**src/rtl/hamming_secded_decoder_if.sv**
```systemverilog
// Codeword-in / result-out handshake bundle for the (16,11) SECDED decoder.
// The slave modport is the decoder side; master is the upstream/downstream side.
interface hamming_secded_decoder_if;
  logic        in_valid;
  logic        in_ready;
  logic [15:0] in_codeword;
  logic        out_valid;
  logic        out_ready;
  logic [10:0] out_data;
  logic        out_corrected;
  logic        out_uncorrectable;
  logic [3:0]  out_err_pos;

  modport slave (
    input  in_valid, in_codeword, out_ready,
    output in_ready, out_valid, out_data, out_corrected, out_uncorrectable, out_err_pos
  );

  modport master (
    output in_valid, in_codeword, out_ready,
    input  in_ready, out_valid, out_data, out_corrected, out_uncorrectable, out_err_pos
  );
endinterface

```
**src/rtl/hamming_secded_decoder.sv**
```systemverilog
// Extended Hamming (16,11) SECDED decoder: stage 1 computes syndrome and parity,
// stage 2 corrects/classifies; saturating event counters count delivered words.
module hamming_secded_decoder #(
  parameter int unsigned CNT_W = 16
) (
  input  logic                    clk,
  input  logic                    rst,
  hamming_secded_decoder_if.slave bus,
  input  logic                    cnt_clear,
  output logic [CNT_W-1:0]        cnt_corrected,
  output logic [CNT_W-1:0]        cnt_uncorrectable
);

  localparam logic [CNT_W-1:0] CNT_MAX = '1;

  typedef struct packed {
    logic [10:0] data;
    logic        corrected;
    logic        uncorrectable;
    logic [3:0]  err_pos;
  } result_t;

  function automatic logic [3:0] calc_syndrome(input logic [15:0] cw);
    logic [3:0] s;
    s = '0;
    for (int i = 1; i < 16; i++) begin
      if (cw[i]) s = s ^ 4'(i);
    end
    return s;
  endfunction

  // Data bits sit at every non-power-of-two index, LSB first.
  function automatic logic [10:0] extract_data(input logic [15:0] cw);
    return {cw[15:9], cw[7:5], cw[3]};
  endfunction

  logic        s1_valid;
  logic [15:0] s1_cw;
  logic [3:0]  s1_syn;
  logic        s1_par;
  logic        s1_advance;
  logic        accept;

  logic        s2_valid;
  result_t     s1_res;
  result_t     s2_res;
  logic        out_xfer;

  // Stage 1 may move whenever stage 2 is empty or draining; never looks at in_valid.
  assign s1_advance   = !s2_valid || bus.out_ready;
  assign bus.in_ready = rst || !s1_valid || s1_advance;
  assign accept       = bus.in_valid && bus.in_ready;

  // NOTE: sequential state uses non-blocking assignments so every register
  // samples its inputs from before the edge, independent of block order.
  always_ff @(posedge clk) begin
    if (rst) begin
      s1_valid <= 1'b0;
    end else if (bus.in_ready) begin
      s1_valid <= bus.in_valid;
    end
  end

  // NOTE: payload registers are qualified by s1_valid, so they carry no reset.
  always_ff @(posedge clk) begin
    if (accept) begin
      s1_cw  <= bus.in_codeword;
      s1_syn <= calc_syndrome(bus.in_codeword);
      s1_par <= ^bus.in_codeword;
    end
  end

  // NOTE: every output of this block gets a default first, so no latch is inferred.
  always_comb begin
    logic [15:0] fixed_cw;
    fixed_cw = s1_cw;
    s1_res   = '0;
    if (s1_par) begin
      // Odd overall parity: exactly one flip, syndrome 0 points at bit 0.
      fixed_cw[s1_syn] = ~s1_cw[s1_syn];
      s1_res.corrected = 1'b1;
      s1_res.err_pos   = s1_syn;
    end else if (s1_syn != 4'd0) begin
      s1_res.uncorrectable = 1'b1;
    end
    s1_res.data = extract_data(fixed_cw);
  end

  always_ff @(posedge clk) begin
    if (rst) begin
      s2_valid <= 1'b0;
      s2_res   <= '0;
    end else if (s1_advance) begin
      s2_valid <= s1_valid;
      if (s1_valid) s2_res <= s1_res;
    end
  end

  assign bus.out_valid         = s2_valid;
  assign bus.out_data          = s2_res.data;
  assign bus.out_corrected     = s2_res.corrected;
  assign bus.out_uncorrectable = s2_res.uncorrectable;
  assign bus.out_err_pos       = s2_res.err_pos;

  // Statistics count delivered words; a clear wins over a same-cycle increment.
  assign out_xfer = s2_valid && bus.out_ready;

  always_ff @(posedge clk) begin
    if (rst || cnt_clear) begin
      cnt_corrected     <= '0;
      cnt_uncorrectable <= '0;
    end else if (out_xfer) begin
      if (s2_res.corrected && cnt_corrected != CNT_MAX)
        cnt_corrected <= cnt_corrected + 1'b1;
      if (s2_res.uncorrectable && cnt_uncorrectable != CNT_MAX)
        cnt_uncorrectable <= cnt_uncorrectable + 1'b1;
    end
  end

endmodule

```
**src/flat_wrapper.sv**
```systemverilog
// flat-port wrapper written by rule: the top's interface ports become plain ports
module hamming_secded_decoder_flat 
#(
  parameter int unsigned CNT_W = 16
)
  (clk, rst, cnt_clear, cnt_corrected, cnt_uncorrectable, bus_in_valid, bus_in_codeword, bus_out_ready, bus_in_ready, bus_out_valid, bus_out_data, bus_out_corrected, bus_out_uncorrectable, bus_out_err_pos);
  hamming_secded_decoder_if bus_i ();
  input  logic clk;
  input  logic rst;
  input  logic cnt_clear;
  output logic [CNT_W-1:0] cnt_corrected;
  output logic [CNT_W-1:0] cnt_uncorrectable;
  input wire logic [$bits(bus_i.in_valid)-1:0] bus_in_valid;
  input wire logic [$bits(bus_i.in_codeword)-1:0] bus_in_codeword;
  input wire logic [$bits(bus_i.out_ready)-1:0] bus_out_ready;
  output wire logic [$bits(bus_i.in_ready)-1:0] bus_in_ready;
  output wire logic [$bits(bus_i.out_valid)-1:0] bus_out_valid;
  output wire logic [$bits(bus_i.out_data)-1:0] bus_out_data;
  output wire logic [$bits(bus_i.out_corrected)-1:0] bus_out_corrected;
  output wire logic [$bits(bus_i.out_uncorrectable)-1:0] bus_out_uncorrectable;
  output wire logic [$bits(bus_i.out_err_pos)-1:0] bus_out_err_pos;
  assign bus_i.in_valid = bus_in_valid;
  assign bus_i.in_codeword = bus_in_codeword;
  assign bus_i.out_ready = bus_out_ready;
  assign bus_in_ready = bus_i.in_ready;
  assign bus_out_valid = bus_i.out_valid;
  assign bus_out_data = bus_i.out_data;
  assign bus_out_corrected = bus_i.out_corrected;
  assign bus_out_uncorrectable = bus_i.out_uncorrectable;
  assign bus_out_err_pos = bus_i.out_err_pos;
  hamming_secded_decoder #(.CNT_W(CNT_W)) u_core (.clk(clk), .rst(rst), .bus(bus_i), .cnt_clear(cnt_clear), .cnt_corrected(cnt_corrected), .cnt_uncorrectable(cnt_uncorrectable));
endmodule
```
**config.mk**
```make
export PLATFORM = asap7
export DESIGN_NAME = hamming_secded_decoder_flat
export DESIGN_NICKNAME = d
export VERILOG_FILES = /design/src/rtl/hamming_secded_decoder_if.sv /design/src/rtl/hamming_secded_decoder.sv /design/src/flat_wrapper.sv
export SDC_FILE = /design/constraint.sdc
export NUM_CORES = 1
export LEC_CHECK = 0
export CAP_MARGIN = 5
export CORE_MARGIN = 1
export CORE_UTILIZATION = 55
export CORNER = BC
export DETAILED_ROUTE_END_ITERATION = 7
export DONT_BUFFER_PORTS = 1
export HOLD_SLACK_MARGIN = 5.0
export PLACE_DENSITY = 0.76
export SETUP_SLACK_MARGIN = 5.0
export SLEW_MARGIN = 20
export SYNTH_ARGS = -nofsm -noshare
export SYNTH_HDL_FRONTEND = slang
export SYNTH_SLANG_ARGS = --single-unit
```
**constraint.sdc**
```tcl
# times in ps, capacitances in fF
create_clock -name clk -period 240 [get_ports clk]
set_input_delay 48 -clock clk [delete_from_list [all_inputs] [get_ports clk]]
set_output_delay 48 -clock clk [all_outputs]
set_load 2 [all_outputs]
```
==> results of run 1 <==
registers in the layout (all words and copies together), names as in the netlist:
register	cells
u_core.bus.out_uncorrectable	1
u_core.s1_par	1
u_core.cnt_uncorrectable	16
u_core.cnt_corrected	16
u_core.bus.out_corrected	1
u_core.bus.out_valid	1
u_core.bus.out_err_pos	4
u_core.s1_syn	4
u_core.s1_valid	1
u_core.bus.out_data	11
u_core.s1_cw	16
layout make-up:
cell class | instances | area [um2] | share of cell area
multi-input cells | 283 | 29.7 | 0.495
flip-flops and latches | 72 | 21.0 | 0.350
inverters | 70 | 3.06 | 0.0511
repair buffers | 31 | 2.54 | 0.0423
well taps | 72 | 2.10 | 0.0350
clock buffers | 14 | 1.52 | 0.0253
clock inverters | 1 | 0.0729 | 0.00122
how the worst min path moves through the flow:
| stage | cells past startpoint | endpoint | slack (ps) | from |
|---|---|---|---|---|
| global placement | 1 | u_core.bus.out_data[4]$_SDFFE_PP0P_ | 35 | u_core.bus.out_data[4]$_SDFFE_PP0P_ |
| CTS | 2 | u_core.s1_cw[2]$_DFFE_PP_ | 8 | bus_in_codeword[2] |
| global route | 2 | u_core.s1_cw[2]$_DFFE_PP_ | 6 | bus_in_codeword[2] |
| detailed placement | 1 | u_core.bus.out_data[4]$_SDFFE_PP0P_ | 35 | u_core.bus.out_data[4]$_SDFFE_PP0P_ |
| finish | 2 | u_core.s1_cw[2]$_DFFE_PP_ | 9 | bus_in_codeword[2] |
| floorplan | 1 | u_core.bus.out_data[0]$_SDFFE_PP0P_ | 34 | u_core.bus.out_data[0]$_SDFFE_PP0P_ |
critical path: cells and delay by family (launching register included):
kind	cells	cell delay, ps
flip-flops	1	41
AND/OR/NAND/NOR	4	135
XOR/XNOR	1	21
buffers and inverters	1	22
metrics by stage:
step                      TNS, ps  cell area (um2)
after CTS                       0             59.9
after detailed placement        0             57.5
after floorplan             -5.05             55.1
after global placement          0             57.5
final                           0             59.9
after global routing            0             59.9
metal layers:
layer	vias to the layer above	GRT usage
M3	163	0.170
M4	42	0.0312
M1	1517	-
M5	0	0.0337
M6	0	0
M7	-	0
M2	1886	0.167
power breakdown:
group | internal (mW) | switching (mW)
clock | 0.142 | 0.158
sequential | 0.497 | 0.0335
combinational | 0.172 | 0.169
placed cells by master (no fill, tap or decap):
cell type / instances
AND2x2: 12
AND3x1: 35
AND4x1: 4
AND5x1: 1
AO21x1: 32
AOI21x1: 2
AOI22x1: 1
BUFx2: 22
BUFx24: 1
BUFx3: 19
BUFx4f: 3
DFFHQNx1: 72
INVx1: 70
INVx3: 1
NAND2x1: 32
NOR2x1: 21
NOR3x1: 2
OA211x2: 14
OA21x2: 16
OA22x2: 1
OAI21x1: 9
OAI22x1: 11
OR2x2: 8
OR2x4: 1
OR3x1: 30
OR3x4: 1
OR4x1: 9
OR4x2: 2
OR5x1: 3
OR5x2: 1
XNOR2x2: 31
XOR2x2: 4
kinds of logic (layout without fill, tap and decap cells):
kind of cell | Yosys count | after routing | synth area share
flip-flops | 72 | 72 | 0.381
buffers and inverters | 88 | 116 | 0.0807
AND/OR/NAND/NOR | 162 | 162 | 0.269
XOR/XNOR | 35 | 35 | 0.102
AO/OA/AOI/OAI | 86 | 86 | 0.168
timing repair:
action,CTS,global route
setup endpoints to repair,0,1
endpoints found under the hold margin,14,0
resized for setup,0,0
hold buffers,12,0
==> impl_metrics.py, run 1 <==
metrics = {
    "yosys": {
        "synth_cells": 443,
        "avgSynthCellArea_um2": 0.124,
        "yosysMostFrequentCell": "DFFHQNx1",
        "synth_common_cells": "DFFHQNx1 (72), INVx1 (70), AND3x1 (35), AO21x1 (32), NAND2x1 (32)",
        "ys.flop_type": "DFFHQNx1",
        "synth_top_area_share": 0.381,
        "syn-cell-area_um2": 55.1,
        "synth.distinct_cells": 29,
        "ys_async_sr_fraction": 0,
        "ys_warn_count": 1,
        "seq_area_frac_synth": 0.381,
        "yosys-top-cells-area": "DFFHQNx1 (38%), XNOR2x2 (9.0%), AND3x1 (5.6%)",
        "yosysTopAreaCell": "DFFHQNx1",
        "ys_seq_elements": 72,
        "syn-num-nets": 464,
    },
    "power_and_ir_drop": {
        "powerDensity_nw_per_um2": 19500,
        "finalPower_mw": 1.17,
        "leakagePower_nw": 38.1,
        "vdd_drop_max_mv": 5.10,
    },
    "routing": {
        "route.detailed.drc": 0,
        "drt_iter0_drc": 83,
        "ant_nets": 0,
        "wl_per_cell_um": 1.77,
        "top_layer": "M5",
        "m2Wirelength_um": 367,
        "viasPerCell": 6.64,
        "drt_wl_total_um": 960,
        "vias": 3608,
        "drt_first_pass_iters": 4,
        "dr_wl_m3_um": 482,
        "wl_m4_um": 74,
    },
    "clock_tree": {
        "cts_buffers": 9,
        "clock_latency_ps": 47,
        "tritoncts": "built",
        "h-tree-depth": 3,
        "cts.sinks": 72,
        "cts_setup_buffers": 0,
        "clockBufferDepth": 2,
        "clkTransAtPathRegs_ps": 25,
        "clockRootBuffer": "BUFx2",
    },
    "critical_path": {
        "crit_type": "reg -> reg",
        "reg2reg_slack_ps": 12,
        "max_stage_delay_ps": 42,
        "cp-startpoint": "u_core.cnt_corrected[4]$_SDFFE_PP0P_",
        "critPathArrivalTime_ps": 267,
        "end_kind": "flip-flop",
        "worstPathRequired_ps": 279,
        "crit_fanout": 5,
        "crit_chain": "OR5x1 > OR5x2 > OR5x1 > BUFx3 > XNOR2x2 > AND2x2",
        "crit_slowest_cell": "OR5x1",
        "worstRegToRegCells": 6,
        "r2r_start": "u_core.cnt_corrected[4]$_SDFFE_PP0P_",
        "cp-start-kind": "flip-flop",
        "cp-endpoint": "u_core.cnt_corrected[10]$_SDFFE_PP0P_",
        "cpMostUsedCell": "OR5x1",
        "r2r-end": "u_core.cnt_corrected[10]$_SDFFE_PP0P_",
    },
    "global_routing": {
        "grt.overflow.total": 0,
        "track_usage": 0.0822,
        "grt_pass1_wl_um": 1570,
        "grt_pass1_vias": 3463,
        "grt_max_degree": 25,
    },
    "floorplanning": {
        "core_um2": 96.6,
        "die_area_um2": 144,
        "die_x_um": 12.0,
        "num_rows": 36,
        "ioPinCount": 72,
        "die-height_um": 12.0,
        "start_util": 0.571,
    },
    "place": {
        "dpl.hpwl_um": 767,
        "io_buffer_count": 0,
        "dp.cells": 516,
        "dp_worst_setup_slack_ps": 8.89,
        "place.gp.congestion": 0.535,
    },
    "timing": {
        "min_period_ps": 228,
        "post-route-period-util": 0.948,
        "setup_violations": 0,
        "slew_headroom": 0.647,
        "hold-worst-slack_ps": 8.87,
        "finClkSkew_ps": 4.35,
        "setup_ws_ps": 12.5,
        "worst_slew_pin_slew_ps": 113,
        "slew_violations": 0,
        "rsz0062_at_grt": "false",
        "max_freq_mhz": 4400,
        "hold_viol": 0,
    },
    "min_path": {
        "worstHoldPathType": "in -> reg",
    },
    "job": {
        "drv_cap": 0,
    },
    "cells_and_area": {
        "fillers": 526,
        "areaGrowthSynthToFinish_pct": 8.79,
        "final_cells": 543,
        "post-route-util": 0.621,
        "drive_gt1_frac": 0.291,
        "diodes": 0,
        "fin_nets": 488,
    },
    "status": {
        "status": "complete, no violations",
    },
}
Power figures use the tool's default switching activity.
==> run 2: changes to the inputs <==
- PLACE_DENSITY: 0.76 -> 0.73
- clock period: 240 -> 270 ps (I/O delays scaled with it)
==> run 2 against run 1 <==
Against the previous run: clock power down 26%; die area unchanged; non-clock buffer count down 13; setup slack better by 7.0 ps; clock skew up 0.84 ps; register-to-register slack better by 7 ps; global-route usage down 0.26 points; via count down 1.7%; combinational power down 17%; critical path depth unchanged; total power down 16%; cell count down 2.2%; critical path type unchanged; largest cell class unchanged.
==> impl_metrics.py, run 2 (synthesis results as in run 1) <==
metrics = {
    "status": {
        "status": "complete, no violations",
    },
    "floorplanning": {
        "die_x_um": 12.0,
        "start_util": 0.571,
        "num_rows": 36,
        "die_area_um2": 144,
        "ioPinCount": 72,
        "core_um2": 96.6,
        "die-height_um": 12.0,
    },
    "job": {
        "drv_cap": 0,
    },
    "timing": {
        "finalSetupTns_ps": 0,
        "slew_violations": 0,
        "finClkSkew_ps": 5.19,
        "slew_headroom": 0.611,
        "hold_viol": 0,
        "min_period_ps": 251,
        "setup_violations": 0,
        "hold-worst-slack_ps": 14.2,
        "rsz0062_at_grt": "false",
        "max_freq_mhz": 3990,
        "post-route-period-util": 0.928,
        "worst_slew_pin_slew_ps": 124,
    },
    "clock_tree": {
        "clockRootBuffer": "BUFx2",
        "cts_buffers": 9,
        "clock_latency_ps": 48,
        "cts.sinks": 72,
        "clockBufferDepth": 2,
        "tritoncts": "built",
        "h-tree-depth": 3,
        "clkTransAtPathRegs_ps": 29,
    },
    "routing": {
        "m2Wirelength_um": 382,
        "ant_nets": 0,
        "wl_per_cell_um": 1.75,
        "drt_wl_total_um": 927,
        "drt_iter0_drc": 91,
        "viasPerCell": 6.68,
        "wl_m4_um": 61,
        "dr_wl_m3_um": 448,
        "vias": 3547,
        "drt_first_pass_iters": 2,
        "route.detailed.drc": 0,
    },
    "critical_path": {
        "end_kind": "flip-flop",
        "critPathArrivalTime_ps": 289,
        "crit_fanout": 6,
        "crit_type": "reg -> reg",
        "cp-start-kind": "flip-flop",
        "worstPathRequired_ps": 308,
    },
    "place": {
        "dpl.hpwl_um": 728,
        "io_buffer_count": 0,
        "placed_area_um2": 56.3,
        "dp.cells": 503,
        "place.gp.congestion": 0.511,
    },
    "cells_and_area": {
        "layout_commonest_cell": "DFFHQNx1",
        "final_cell_mix": "DFFHQNx1 (72), INVx1 (70), AND3x1 (35)",
        "fin_area_um2": 58.5,
        "largestRegisters": "u_core.cnt_corrected: 16 flops, u_core.cnt_uncorrectable: 16 flops, u_core.s1_cw: 16 flops",
        "diodes": 0,
        "final_cells": 531,
        "fin_nets": 475,
        "drive_gt1_frac": 0.272,
        "areaGrowthSynthToFinish_pct": 6.14,
        "fillers": 543,
    },
    "global_routing": {
        "grt_max_degree": 27,
        "grt.overflow.total": 0,
        "grt_pass1_wl_um": 1540,
        "track_usage": 0.0796,
        "grt_pass1_vias": 3461,
    },
    "min_path": {
        "worstHoldPathType": "in -> reg",
    },
    "power_and_ir_drop": {
        "powerDensity_nw_per_um2": 16900,
        "leakagePower_nw": 36.1,
        "vdd_drop_max_mv": 5.12,
    },
}
-- run 2: cell count changes in the layout (fill, tap and decap cells not counted), sizes merged --
cell / before / now
BUF: 45 / 28
INV: 71 / 76
-- run 2: cell type report --
type | count | area [um2] | share of cell area
well taps | 72 | 2.10 | 0.0359
clock inverters | 6 | 0.539 | 0.00922
clock buffers | 10 | 0.729 | 0.0125
inverters | 70 | 3.06 | 0.0524
flip-flops and latches | 72 | 21.0 | 0.359
multi-input cells | 283 | 29.7 | 0.507
repair buffers | 18 | 1.40 | 0.0239
-- run 2: what timing repair did --
action,4_1_cts,5_1_grt
resized for setup,0,0
hold endpoints to repair,12,2
hold buffers,10,2
setup buffers,0,0
-- run 2: worst max-delay path, stage by stage (launching register included) --
cell	delay (ps)
DFFHQNx1	49
OR5x1	41
OR5x2	49
OR5x1	45
OR3x1	28
NAND2x1	8
OA211x2	20
-- run 2: metal layers --
layer / track usage / up-vias / part of all wire
M7: 0 / - / 0
M6: 0 / 0 / 0
M5: 0.0309 / 0 / 0.038
M4: 0.0266 / 39 / 0.066
M3: 0.160 / 143 / 0.48
M2: 0.172 / 1873 / 0.41
M1: - / 1492 / -
-- run 2: worst paths after layout --
path	startpoint	to	slack [ps]	depth (start not counted)
worst max register to register	u_core.cnt_corrected[3]$_SDFFE_PP0P_	u_core.cnt_corrected[12]$_SDFFE_PP0P_	19	6
worst min register to register	u_core.bus.out_data[8]$_SDFFE_PP0P_	u_core.bus.out_data[8]$_SDFFE_PP0P_	36	1
worst max-delay path	u_core.cnt_corrected[3]$_SDFFE_PP0P_	u_core.cnt_corrected[12]$_SDFFE_PP0P_	19	6
worst min-delay path	bus_in_valid	u_core.s1_cw[2]$_DFFE_PP_	14	2
-- run 2: per-stage QoR --
stage	worst slack, ps	utilization	total power, mW
3_5_place_dp	18.8	0.583	0.778
4_1_cts	18.7	0.604	0.992
2_1_floorplan	23.8	-	0.762
5_1_grt	12.1	0.606	1.02
3_3_place_gp	21.5	0.583	0.776
6_report	19.5	0.606	0.988
-- run 2: power by group --
part	internal, mW	leakage [nW]	total [mW]	switching [mW]
registers	0.442	11.6	0.485	0.0431
logic	0.146	23.7	0.281	0.135
clock network	0.0657	0.843	0.222	0.156
total	0.654	36.1	0.988	0.334
==> run 3: changes to the inputs <==
- CORE_UTILIZATION: 55 -> 30
- PLACE_DENSITY: 0.73 -> default
==> run 3 against run 2 <==
Against the previous run: clock power increased by 51%; global-route usage decreased by 2.5 points; critical path depth unchanged; first-iteration DRC count decreased by 4.4%; total power increased by 12%; setup slack improved by 9.2 ps; cell count increased by 4.7%; largest cell class unchanged; largest power group unchanged; highest routed layer unchanged.
==> impl_metrics.py, run 3 (synthesis results as in run 1) <==
metrics = {
    "critical_path": {
        "cp-start-kind": "flip-flop",
        "max_stage_delay_ps": 49,
        "crit_chain": "OR5x1 > OR5x2 > OR5x1 > BUFx3 > XNOR2x2 > AND2x2",
        "crit_slowest_cell": "OR5x2",
        "critPathBufInv": 1,
        "crit_fanout": 7,
        "crit_family": "simple AND/OR/NAND/NOR gates",
        "cpMostUsedCell": "OR5x1",
        "worstPathRequired_ps": 311,
        "cp-startpoint": "u_core.cnt_corrected[1]$_SDFFE_PP0P_",
        "end_kind": "flip-flop",
        "crit_type": "reg -> reg",
        "critPathArrivalTime_ps": 282,
        "r2r_start": "u_core.cnt_corrected[1]$_SDFFE_PP0P_",
    },
    "job": {
        "drv_cap": 0,
    },
    "clock_tree": {
        "h-tree-depth": 3,
        "cts.sinks": 72,
        "clockBufferDepth": 2,
        "cts_buffers": 9,
        "tritoncts": "built",
        "clkTransAtPathRegs_ps": 18,
        "clock_latency_ps": 48,
        "cts_resized": 0,
        "clockRootBuffer": "BUFx4",
    },
    "place": {
        "place.gp.congestion": 0.545,
        "io_buffer_count": 0,
        "dpl.hpwl_um": 823,
    },
    "routing": {
        "drt_first_pass_iters": 4,
        "drt_iter0_drc": 87,
        "wl_per_cell_um": 1.91,
        "ant_nets": 0,
        "dr_wl_m3_um": 504,
        "viasPerCell": 6.53,
        "route.detailed.drc": 0,
        "vias": 3632,
        "m2Wirelength_um": 422,
        "drt_wl_total_um": 1060,
        "wl_m4_um": 103,
    },
    "timing": {
        "slew_headroom": 0.621,
        "post-route-period-util": 0.894,
        "min_period_ps": 241,
        "finalSetupTns_ps": 0,
        "finClkSkew_ps": 3.11,
        "setup_violations": 0,
        "max_freq_mhz": 4140,
        "worst_slew_pin_slew_ps": 121,
        "rsz0062_at_grt": "false",
        "slew_violations": 0,
        "hold_viol": 0,
    },
    "cells_and_area": {
        "layout_commonest_cell": "DFFHQNx1",
        "post-route-util": 0.336,
        "diodes": 0,
        "fin_nets": 474,
        "fillers": 814,
        "areaGrowthSynthToFinish_pct": 8.89,
        "drive_gt1_frac": 0.271,
        "largestRegisters": "u_core.cnt_corrected: 16 flops, u_core.cnt_uncorrectable: 16 flops, u_core.s1_cw: 16 flops",
        "final_cell_mix": "DFFHQNx1 (72), INVx1 (70), AND3x1 (35)",
    },
    "global_routing": {
        "track_usage": 0.0544,
        "grt_pass1_wl_um": 1690,
        "grt_pass1_vias": 3421,
        "grt_max_degree": 25,
        "grt.overflow.total": 0,
    },
    "floorplanning": {
        "die_area_um2": 242,
        "die_x_um": 15.6,
        "num_rows": 49,
        "start_util": 0.308,
        "core_um2": 179,
        "ioPinCount": 72,
        "die-height_um": 15.6,
    },
    "power_and_ir_drop": {
        "leakagePower_nw": 36.9,
        "powerDensity_nw_per_um2": 18400,
        "vdd_drop_max_mv": 5.38,
        "finalPower_mw": 1.11,
    },
    "min_path": {
        "worstHoldPathType": "in -> reg",
        "holdCritStartpoint": "bus_in_codeword[2]",
    },
    "status": {
        "status": "complete, no violations",
    },
}
## run 3: changes by cell type in the layout (fill, tap and decap cells not counted)
cell	previous run	this run
INVx3	3	1
BUFx4	0	9
INVx6	1	0
BUFx4f	0	3
BUFx12	0	1
BUFx24	0	1
INVx5	2	1
BUFx3	6	5
BUFx2	22	12
## run 3: layer usage
layer,up-vias,track usage,share of wire
M1,1490,-,-
M5,0,0.0158,0.029
M6,0,0,0
M7,-,0,0
M4,40,0.0273,0.097
M3,193,0.107,0.47
M2,1909,0.116,0.40
## run 3: area by class of cell
cell class,instances,area [um2],share of cell area
flip-flops and latches,72,21.0,0.350
well taps,98,2.86,0.0476
clock inverters,2,0.175,0.00292
clock buffers,14,1.94,0.0323
inverters,70,3.06,0.0510
multi-input cells,283,29.7,0.494
repair buffers,17,1.31,0.0219
## run 3: path summary, 6_finish.rpt
check	end	slack, ps	depth (start not counted)
worst min register to register	u_core.bus.out_data[8]$_SDFFE_PP0P_	35	1
worst max-delay path	u_core.cnt_corrected[10]$_SDFFE_PP0P_	29	6
worst min-delay path	u_core.s1_cw[2]$_DFFE_PP_	15	2
worst max register to register	u_core.cnt_corrected[10]$_SDFFE_PP0P_	29	6
## run 3: worst reg2reg max path, stage by stage (launching register included)
cell and delay [ps]:
DFFHQNx1 49, OR5x1 39, OR5x2 49, OR5x1 39, BUFx3 22, XNOR2x2 23
AND2x2 14
## run 3: stage by stage
step	hold WS, ps	cell area [um2]	instances	setup slack (ps)
2_1_floorplan	34.4	55.1	443	23.8
3_3_place_gp	35.6	57.0	528	28.1
3_5_place_dp	35.6	57.0	528	25.8
4_1_cts	5.06	59.6	551	28.5
5_1_grt	12.5	60.0	556	22.0
6_report	14.7	60.0	556	28.6
## run 3: report_power, final
group / switching [mW] / total (mW) / internal, mW
Combinational: 0.138 / 0.284 / 0.146
Sequential: 0.0415 / 0.485 / 0.443
Clock: 0.151 / 0.336 / 0.185
Total: 0.331 / 1.11 / 0.774
## run 3: timing repair
item | CTS | global route
setup buffers | 0 | 0
hold buffers | 7 | 5
hold endpoints to repair | 10 | 5
